$ cat config.mk
export PLATFORM = ihp-sg13g2
export DESIGN_NAME = dct_mac_sched
export DESIGN_NICKNAME = d
export VERILOG_FILES = /design/src/rtl/dct_sched_pkg.sv /design/src/rtl/dct_mac_sched.sv
export SDC_FILE = /design/constraint.sdc
export NUM_CORES = 1
export LEC_CHECK = 0
export BUFFER_PORTS_ARGS = -buffer_cell sg13g2_buf_1
export CORE_AREA = 20 20 83 86
export DETAILED_ROUTE_END_ITERATION = 7
export DIE_AREA = 0 0 103 106
export RECOVER_POWER = 50
export SETUP_SLACK_MARGIN = 0.4
export SLEW_MARGIN = 20
export SYNTH_ARGS = -nofsm -noshare
export SYNTH_HDL_FRONTEND = slang
export SYNTH_SLANG_ARGS = --single-unit
$ cat constraint.sdc
create_clock -name clk -period 1.15 [get_ports clk]
set_input_delay 0.23 -clock clk [delete_from_list [all_inputs] [get_ports clk]]
set_output_delay 0.23 -clock clk [all_outputs]
set_load 0.05 [all_outputs]
$ cat src/rtl/dct_sched_pkg.sv
// Shared sizing and index types for the dct_block row MAC scheduler.
package dct_sched_pkg;

   localparam int DEF_N_TAPS = 8;
   localparam int DEF_N_ROWS = 8;
   localparam int DEF_TAP_W  = $clog2(DEF_N_TAPS);
   localparam int DEF_ROW_W  = $clog2(DEF_N_ROWS);

   typedef logic [DEF_TAP_W-1:0] tap_idx_t;
   typedef logic [DEF_ROW_W-1:0] row_idx_t;

endpackage

$ cat src/rtl/dct_mac_sched.sv
// Sequencer for one row of eight macu units: accumulate stage feeding a
// one-deep result-hold slot drained through a valid/ready handshake.
module dct_mac_sched
   import dct_sched_pkg::*;
#(
   parameter int N_TAPS = DEF_N_TAPS,
   parameter int N_ROWS = DEF_N_ROWS,
   parameter int TAP_W  = $clog2(N_TAPS),
   parameter int ROW_W  = $clog2(N_ROWS)
) (
   input  logic             clk,
   input  logic             rst,
   input  logic             ena,
   input  logic             din_valid,
   output logic             din_ready,
   output logic             mac_en,
   output logic             mac_clr,
   output logic [TAP_W-1:0] coef_idx,
   output logic             res_ld,
   output logic             dout_valid,
   input  logic             dout_ready,
   output logic [ROW_W-1:0] dout_row,
   output logic             blk_done
);

   logic [TAP_W-1:0] tap_cnt;
   logic             acc_done;
   logic             res_full;
   logic [ROW_W-1:0] row_cnt;
   logic             blk_done_q;
   logic             dout_take;

   // A finished group stalls input until the result slot can accept it.
   assign din_ready  = ena & ~acc_done;
   assign mac_en     = din_valid & din_ready;
   assign mac_clr    = mac_en & (tap_cnt == TAP_W'(0));
   assign coef_idx   = tap_cnt;
   assign dout_take  = res_full & dout_ready & ena;
   assign res_ld     = ena & acc_done & (~res_full | dout_take);

   assign dout_valid = res_full;
   assign dout_row   = row_cnt;
   assign blk_done   = blk_done_q;

   // Accumulate side: tap counter and group-complete flag.
   always_ff @(posedge clk) begin
      if (!rst) begin
         tap_cnt  <= TAP_W'(0);
         acc_done <= 1'b0;
      end else if (ena) begin
         if (mac_en) begin
            tap_cnt <= tap_cnt + TAP_W'(1);
            if (tap_cnt == TAP_W'(N_TAPS - 1)) begin
               acc_done <= 1'b1;
            end
         end else if (res_ld) begin
            acc_done <= 1'b0;
         end
      end
   end

   // Result side: a load in the drain cycle keeps the slot full.
   always_ff @(posedge clk) begin
      if (!rst) begin
         res_full   <= 1'b0;
         row_cnt    <= ROW_W'(0);
         blk_done_q <= 1'b0;
      end else if (ena) begin
         if (res_ld) begin
            res_full <= 1'b1;
         end else if (dout_take) begin
            res_full <= 1'b0;
         end
         if (dout_take) begin
            row_cnt <= row_cnt + ROW_W'(1);
         end
         blk_done_q <= dout_take & (row_cnt == ROW_W'(N_ROWS - 1));
      end
   end

endmodule

==> results of run 1 <==
-- synthesized netlist by cell type, types with 2 or more instances --
library cell and instances:
a21oi_1 3, and2_1 2, dfrbpq_1 9, inv_1 4, mux2_1 2, nand2_1 3
nand2b_1 2, nand3_1 2, nor2_1 6, xnor2_1 2
-- where the power goes --
part	total (mW)	switching, mW	internal [mW]
sequential	0.430	0.00370	0.426
clock	0.125	0.0701	0.0545
combinational	0.0762	0.0420	0.0342
total	0.631	0.116	0.515
-- repair_timing --
| item | 4_1_cts | 5_1_grt |
|---|---|---|
| setup buffers | 6 | 1 |
| hold buffers | 0 | 0 |
| endpoints found under the hold margin | 0 | 0 |
| setup endpoints to repair | 19 | 17 |
| resized for setup | 32 | 10 |
| pin swaps | 2 | 4 |
-- metrics by stage --
step	area [um2]	instances
2_1_floorplan	893	55
3_3_place_gp	1060	73
3_5_place_dp	1060	73
4_1_cts	1260	83
5_1_grt	1310	84
6_report	1310	84
-- layout make-up --
cell class	instances	area, um2
clock buffers	3	27.2
clock inverters	1	5.44
fillers	254	2460
inverters	4	27.2
multi-input cells	33	361
flip-flops and latches	9	443
tie cells	9	65.3
repair buffers	25	383
-- final timing paths --
| check | start | slack (ns) | to | cells after the start |
|---|---|---|---|---|
| max | acc_done$_SDFFE_PN0P_ | 0.15 | mac_clr | 3 |
| max reg2reg | acc_done$_SDFFE_PN0P_ | 0.22 | coef_idx[2]$_SDFFE_PN0P_ | 5 |
| min reg2reg | blk_done$_SDFFE_PN0P_ | 0.33 | blk_done$_SDFFE_PN0P_ | 2 |
| min | din_valid | 0.28 | coef_idx[1]$_SDFFE_PN0P_ | 3 |
-- registers in the layout, indices dropped and copies added, names as in the netlist --
signal      count
dout_valid      1
dout_row        3
acc_done        1
coef_idx        3
blk_done        1
-- logic make-up (layout without fill, tap and decap cells) --
group                  after synthesis  in the layout  share of synthesized area
AO/OA/AOI/OAI                        6              6                     0.0733
multiplexers                         2              2                     0.0444
buffers and inverters                4             33                     0.0267
AND/OR/NAND/NOR                     22             22                      0.253
other                                1              9                    0.00889
XOR/XNOR                             3              3                     0.0533
flip-flops                           9              9                      0.540
-- layer usage --
metal,vias up,global-route usage,part of all wire
Metal1,230,-,-
Metal2,190,0.0754,0.67
Metal3,6,0.0296,0.32
Metal4,0,0,0.011
Metal5,-,0,0
-- tightest hold or removal path: cells and delay by family --
family                 cells  cell delay [ns]
AOI/OAI and AO/OA          1             0.06
buffers and inverters      1             0.06
and+or+nand+nor            1             0.05
-- cell usage in the layout (no fill, tap or decap), types with 2 or more instances in the layout --
| master | Yosys | layout |
|---|---|---|
| a21oi_1 | 3 | 3 |
| and2_1 | 2 | 2 |
| buf_1 | 0 | 10 |
| buf_2 | 0 | 6 |
| buf_8 | 0 | 12 |
| dfrbpq_1 | 9 | 8 |
| inv_1 | 4 | 4 |
| mux2_1 | 2 | 2 |
| nand2_1 | 3 | 3 |
| nand2b_1 | 2 | 2 |
| nand3_1 | 2 | 2 |
| nor2_1 | 6 | 6 |
| tiehi | 1 | 9 |
| xnor2_1 | 2 | 2 |
==> summary.txt, run 1 <==
Critical path
  – Cell family with most CP delay: simple AND/OR/NAND/NOR gates
  – Worst Path Required: slightly above 0.9 ns
  – Crit path buf inv count: 1
  – CP max stage delay: approximately 0.19 ns
  – Slowest-stage cell, CP: dfrbpq_2
  – CP endpoint kind: output port
  – Crit path cell chain: nand3b_1 > nor4_2 > buf_8
  – CP Data Arrival Time: between 0.7 and 0.8 ns
  – Crit start category: flop
  – Setup CP Type: reg2out
  – Worst-path fanout max: 2

Place
  – Pre-CTS WS: 0.122 ns
  – Routability cong.: 0.456
  – Port bufs: 16

Run status
  – Outcome: finished clean

Synthesis
  – Seq/Total Area, Yosys: 0.540
  – Post-Syn Area: about 820 um2
  – Post-synthesis cell type count: 22
  – Post-synthesis register bit count: 9
  – Cell taking the most area after synthesis: dfrbpq_1
  – YS warnings: 1
  – Mean post-synth cell area: 17.4 um2
  – Ys flop type: dfrbpq_1
  – Yosys top cell area share: 0.540
  – Syn Inst Count: 47
  – Ranking of synthesized cells by area: dfrbpq_1, nor2_1, mux2_1, xnor2_1, a21oi_1

Route
  – Post-DR wirelength/cell: 22.4 um
  – Routed wl Metal4: about 21 um
  – DR WL Metal3: just over 600 um
  – WL final: 1.88 mm
  – Antenna Violating Nets Remaining: 0
  – Metal2 Wirelength: 1.26 mm
  – DRC: 0
  – Via Count: 426
  – 1st-pass router iterations: 3
  – Drt initial violations: 43
  – Via density: 5.07

GRT
  – Antenna violations before repair: 0
  – Overflow left after global routing: 0
  – Pin count of the biggest net entering global routing: 9
  – Global-route wire length before repair: 2.76 mm
  – Total GRT Usage: 0.0245
  – Vias in the first global route: 415

Timing
  – Minimum clock period: 1.00 ns
  – Setup TNS: 0 ns
  – Hold_ws: between 0.2 and 0.3 ns
  – RSZ-0062 raised after global routing: yes
  – Clock skew: 0.00347 ns
  – Worst setup margin: 0.148 ns
  – Actual slew at the worst max-slew pin: 0.219 ns
  – Final setup violation count: 0
  – Highest clock rate: 998 MHz
  – Max-fanout violation count: 0
  – Slew Limit Headroom: 0.913
  – Max-slew violations: 0
  – Final Hold Vio Count: 0
  – Fin crit share: 0.872

Power
  – Worst VDD drop: 0.00359 V
  – Pwr Total: around 0.63 mW
  – P_leak: 162 nW
  – P per Cell Area: 481 nW/um2

Clock tree
  – Worst-path clk slew: 0.06 ns
  – CTS buffer count: 3
  – CTS H-tree lvls: 1
  – Root Buffer: buf_2
  – Clock Path Buffers: 2
  – Clk Latency, worst-skew pair: 0.16 ns
  – CTS tree: built
  – CTS Sinks: 9

Layout
  – Diodes inserted: 0
  – Final Core Density: 0.348
  – Share of cells above drive strength 1: 0.286
  – Area growth syn-to-layout: 60.7%
  – Layout Nets: 90

Min path
  – Hold crit path type: in2reg

Job
  – Max-cap viol count: 0

Die
  – I/O pin cnt: 17
  – Tap cell count: 0
  – Initial core utilization: 0.216
  – Total Die Area: ~11000 um2
  – Core box area: 3770 um2
  – Die X: slightly above 100 um
  – Die span in y: around 110 um
  – Rows: 16
Note: power is estimated with default switching activity, not from simulation.
==> run 2, diff against run 1 <==
--- a/config.mk
+++ b/config.mk
@@ -6,9 +6,12 @@
 export NUM_CORES = 1
 export LEC_CHECK = 0
 export BUFFER_PORTS_ARGS = -buffer_cell sg13g2_buf_1
+export CELL_PAD_IN_SITES_DETAIL_PLACEMENT = 0
+export CELL_PAD_IN_SITES_GLOBAL_PLACEMENT = 2
 export CORE_AREA = 20 20 83 86
 export DETAILED_ROUTE_END_ITERATION = 7
 export DIE_AREA = 0 0 103 106
+export PLACE_DENSITY_LB_ADDON = 0.1
 export RECOVER_POWER = 50
 export SETUP_SLACK_MARGIN = 0.4
 export SLEW_MARGIN = 20
==> run 2 against run 1 <==
Fmax fell by 2.3%. Flip-flop and latch count did not move. Via count rose by 2.1%. Sequential power barely moved. Die area did not move. Count of clock-buffer cells in the layout did not move. Critical endpoint is now mac_en. Wire length rose by 6.5%. Non-clock buffer count rose by 5. Critical path type unchanged. Clock skew fell by 0.0032 ns. Largest cell class unchanged. Setup slack got worse by 0.023 ns.
==> summary.txt, run 2 (synthesized netlist as in run 1, its figures left out) <==
Die
  – Core box area: 3770 um2
  – Die span in y: 106 um
  – Die X: 103 um
  – Initial core utilization: 0.216
  – Total Die Area: ~11000 um2
  – Tap cell count: 0
  – I/O pin cnt: 17
  – Rows: 16

Layout
  – Area growth syn-to-layout: 64.7%
  – Final Core Density: 0.356
  – Fillers: 268
  – Share of cells above drive strength 1: 0.270
  – Diodes inserted: 0
  – Layout Nets: 95
  – Commonest non-fill, non-tap cell in the layout: buf_1
  – Most frequent cells in the layout: buf_1, buf_8, tiehi

Clock tree
  – CTS buffer count: 3
  – Worst-path clk slew: 0.06 ns
  – Root Buffer: buf_2
  – CTS H-tree lvls: 1
  – Clk Latency, worst-skew pair: 0.16 ns
  – CTS Sinks: 9
  – CTS tree: built
  – Clock Path Buffers: 2

Min path
  – Hold crit path type: in2reg

Route
  – Routed wl Metal4: 0 um
  – WL final: 2.00 mm
  – Drt initial violations: 17
  – Antenna Violating Nets Remaining: 0
  – DR WL Metal3: around 860 um
  – Post-DR wirelength/cell: ~23 um
  – Via density: 4.89
  – 1st-pass router iterations: 2
  – Via Count: 435
  – DRC: 0
  – Metal2 Wirelength: 1.15 mm

GRT
  – Overflow left after global routing: 0
  – Global-route wire length before repair: slightly above 3 mm
  – Vias in the first global route: 452
  – Grt Metal2 use: 0.0680
  – Metal4 Track Usage GR: 0
  – Busiest grt layer: Metal2
  – Total GRT Usage: 0.0273
  – Routing usage on Metal3: 0.0444
  – Pin count of the biggest net entering global routing: 9
  – Antenna violations before repair: 0

Critical path
  – CP endpoint kind: output port
  – Setup CP Type: reg2out
  – Worst-path fanout max: 2
  – CP Data Arrival Time: ~0.80 ns
  – Worst Path Required: about 0.9 ns
  – Crit start category: flop

Timing
  – Highest clock rate: between 900 and 1000 MHz
  – Max-fanout violation count: 0
  – Setup TNS: 0 ns
  – Clock skew: between 0.0002 and 0.0003 ns
  – Worst setup margin: between 0.1 and 0.15 ns
  – Fin crit share: 0.892
  – Max-slew violations: 0
  – RSZ-0062 raised after global routing: yes
  – Actual slew at the worst max-slew pin: 0.216 ns
  – Minimum clock period: 1.03 ns
  – Final Hold Vio Count: 0
  – Slew Limit Headroom: 0.914
  – Final setup violation count: 0

Job
  – Max-cap viol count: 0

Place
  – Pre-CTS WS: roughly 0.12 ns
  – Port bufs: 16
  – Routability cong.: between 0.5 and 0.6
  – Dpl hpwl: ~1.4 mm

Power
  – P per Cell Area: 469 nW/um2
  – P_leak: 157 nW
  – Worst VDD drop: 0.00318 V

Run status
  – Outcome: finished clean
run 2: changes by cell type in the layout (fill, tap and decap cells not counted), sizes merged:
cell and change:
buf +5
run 2: path summary, 6_finish.rpt:
check | start | to | slack (ns) | cells past startpoint
setup / recovery | acc_done$_SDFFE_PN0P_ | mac_en | 0.12 | 5
hold / removal | din_valid | coef_idx[1]$_SDFFE_PN0P_ | 0.28 | 3
setup reg to reg | acc_done$_SDFFE_PN0P_ | coef_idx[2]$_SDFFE_PN0P_ | 0.23 | 5
hold reg to reg | blk_done$_SDFFE_PN0P_ | blk_done$_SDFFE_PN0P_ | 0.34 | 2
run 2: final cells by class:
cell class,count,area (um2),area share
sequential,9,443,0.329
timing repair buffer,30,419,0.312
multi-input combinational,33,361,0.269
tie,9,65.3,0.0486
clock buffer,3,27.2,0.0202
inverter,4,23.6,0.0175
clock inverter,1,5.44,0.00405
run 2: stage by stage:
stage / total power [mW] / area, um2 / hold WS, ns / cells
final: 0.631 / 1340 / 0.277 / 89
after CTS: 0.641 / 1300 / 0.267 / 83
after global placement: 0.493 / 1060 / 0.317 / 73
after floorplan: 0.471 / 893 / 0.330 / 55
after global routing: 0.658 / 1340 / 0.265 / 89
after detailed placement: 0.493 / 1060 / 0.306 / 73
run 2: worst max-delay path: stages (launching register included):
cell	delay, ns
dfrbpq_1	0.19
nand3b_1	0.15
buf_1	0.11
buf_1	0.07
inv_2	0.03
buf_8	0.08
run 2: per-layer routing:
metal   vias up  part of all wire
Metal5        -                 0
Metal4        0                 0
Metal3        0              0.43
Metal2      196              0.57
Metal1      239                 -
run 2: what timing repair did:
item                                    4_1_cts  5_1_grt
setup buffers                                 6        6
gates resized for setup                      38        5
hold buffers                                  0        0
endpoints found under the setup margin       19       18
pin swaps                                     2        2
run 2: report_power, final:
group,switching (mW),internal [mW],total [mW]
Clock,0.0731,0.0546,0.128
Sequential,0.00361,0.426,0.430
Combinational,0.0409,0.0322,0.0731
==> run 3, diff against run 2 <==
--- a/config.mk
+++ b/config.mk
@@ -18,3 +18,4 @@
 export SYNTH_ARGS = -nofsm -noshare
 export SYNTH_HDL_FRONTEND = slang
 export SYNTH_SLANG_ARGS = --single-unit
+export TNS_END_PERCENT = 10
==> constraint.sdc (replaced) <==
create_clock -name clk -period 0.9 [get_ports clk]
set_input_delay 0.18 -clock clk [delete_from_list [all_inputs] [get_ports clk]]
set_output_delay 0.18 -clock clk [all_outputs]
set_load 0.05 [all_outputs]
==> run 3 against run 2 <==
The run now ends with setup timing unresolved. Core utilization down 0.48 points. Global-route usage down 0.20 points. Total power up 29%. Cell count down 7.9%. First-iteration DRC count down 41%. Clock power up 30%. Wire length down 9.2%. Sequential share of layout area up 1.3 points. Non-clock buffer count down 7. Critical endpoint is now mac_clr. Cell area down 1.3%. Critical path depth down 2. Setup slack worse by 0.19 ns.
==> summary.txt, run 3 (synthesized netlist as in run 1, its figures left out) <==
Run status
  – Outcome: finished with violations
  – Violated checks: setup timing

Clock tree
  – Worst-path clk slew: 0.06 ns
  – CTS tree: built
  – CTS Sinks: 9
  – Clock Path Buffers: 2
  – Root Buffer: buf_2
  – Clk Latency, worst-skew pair: 0.17 ns
  – CTS buffer count: 3
  – CTS H-tree lvls: 1

Layout
  – Commonest non-fill, non-tap cell in the layout: buf_8
  – Diodes inserted: 0
  – Non-Filler Instances: 82
  – Share of cells above drive strength 1: 0.390
  – Area growth syn-to-layout: 62.4%
  – Register area: about 450 um2
  – Multi-input logic area: 367 um2
  – Layout Nets: 88
  – Most frequent cells in the layout: buf_8, tiehi, dfrbpq_2, buf_1
  – Fillers: 255

Timing
  – Actual slew at the worst max-slew pin: roughly 0.17 ns
  – Final Hold Vio Count: 0
  – Fin crit share: 1.08
  – Max-fanout violation count: 0
  – Max-slew violations: 0
  – Highest clock rate: 1030 MHz
  – Clock skew: 0.00749 ns
  – Final setup violation count: 2
  – RSZ-0062 raised after global routing: yes
  – Worst setup margin: -0.0693 ns
  – Slew Limit Headroom: 0.933
  – Hold_ws: 0.224 ns
  – Minimum clock period: 0.969 ns

Power
  – Worst VDD drop: 0.00353 V
  – P_leak: 162 nW
  – P per Cell Area: 613 nW/um2
  – Pwr Total: just over 0.8 mW

GRT
  – Global-route wire length before repair: between 2 and 3 mm
  – Pin count of the biggest net entering global routing: 9
  – Antenna violations before repair: 0
  – Total GRT Usage: 0.0252
  – Overflow left after global routing: 0
  – Vias in the first global route: 461

Place
  – Port bufs: 16
  – Dpl hpwl: 1.45 mm
  – Pre-CTS WS: -0.0150 ns
  – Routability cong.: 0.496
  – Inst Count DP: 77

Critical path
  – CP max stage delay: 0.19 ns
  – Crit path from: acc_done$_SDFFE_PN0P_
  – Crit path cell chain: nand3b_1 > nor4_2 > buf_8
  – Worst-path fanout max: 3
  – Slowest-stage cell, CP: dfrbpq_2
  – Crit start category: flop
  – Setup CP Type: reg2out
  – Worst Path Required: roughly 0.72 ns
  – CP Data Arrival Time: 0.79 ns
  – FF-to-FF Start: acc_done$_SDFFE_PN0P_
  – CP endpoint kind: output port

Route
  – Drt initial violations: 10
  – Post-DR wirelength/cell: 22.2 um
  – 1st-pass router iterations: 2
  – DRC: 0
  – Antenna Violating Nets Remaining: 0
  – WL final: 1.82 mm
  – Via Count: slightly below 400
  – Via density: approximately 4.8

Die
  – Total Die Area: 10900 um2
  – Rows: 16
  – Die span in y: 106 um
  – Die X: 103 um
  – Initial core utilization: 0.216
  – Core box area: 3770 um2
  – I/O pin cnt: 17
  – Tap cell count: 0

Job
  – Max-cap viol count: 0

Min path
  – Hold crit path type: in2reg
  – Hold_sp: din_valid
[run 3: cell count changes in the layout (fill, tap and decap cells not counted), sizes merged]
cell and delta:
buf -7
[run 3: path summary, 6_finish.rpt]
kind / slack [ns] / endpoint / cells past startpoint
worst min register to register: 0.34 / blk_done$_SDFFE_PN0P_ / 2
worst min-delay path: 0.22 / coef_idx[1]$_SDFFE_PN0P_ / 3
worst max register to register: 0.08 / coef_idx[2]$_SDFFE_PN0P_ / 4
worst max-delay path: -0.07 / mac_clr / 3
[run 3: repair_timing]
action | CTS | global route
pin swaps | 7 | 6
setup buffers | 0 | 1
endpoints found under the setup margin | 21 | 21
hold buffers | 0 | 0
resized for setup | 34 | 6
[run 3: final cells by class]
| class | instances | area share |
|---|---|---|
| Tie cell | 9 | 0.0492 |
| Sequential cell | 9 | 0.342 |
| Inverter | 4 | 0.0178 |
| Clock buffer | 3 | 0.0205 |
| Multi-Input combinational cell | 33 | 0.276 |
| Timing Repair Buffer | 23 | 0.290 |
| Clock inverter | 1 | 0.00410 |
[run 3: through the flow]
step           cell area [um2]  setup TNS [ns]  utilization
2_1_floorplan              885          -0.137            -
3_3_place_gp              1110         -0.0166        0.294
3_5_place_dp              1110         -0.0279        0.294
4_1_cts                   1310          -0.319        0.347
5_1_grt                   1330          -0.337        0.351
6_report                  1330          -0.110        0.351
[run 3: layer usage]
metal,vias to the layer above,GRT usage,share of wire,routed length (um)
Metal3,0,0.0418,0.46,840
Metal1,227,-,-,-
Metal4,0,0,0,0
Metal2,165,0.0621,0.54,980
Metal5,-,0,0,0
[run 3: worst max-delay path, delay by kind of cell (launching register included)]
family                 cells  cell delay, ns
AND/OR/NAND/NOR            2            0.31
buffers and inverters      1            0.13
flip-flops                 1            0.19
[run 3: report_power, final]
group          switching (mW)  internal [mW]  total [mW]
Combinational          0.0505         0.0442      0.0948
Clock                  0.0967         0.0698       0.167
Sequential            0.00523          0.546       0.551
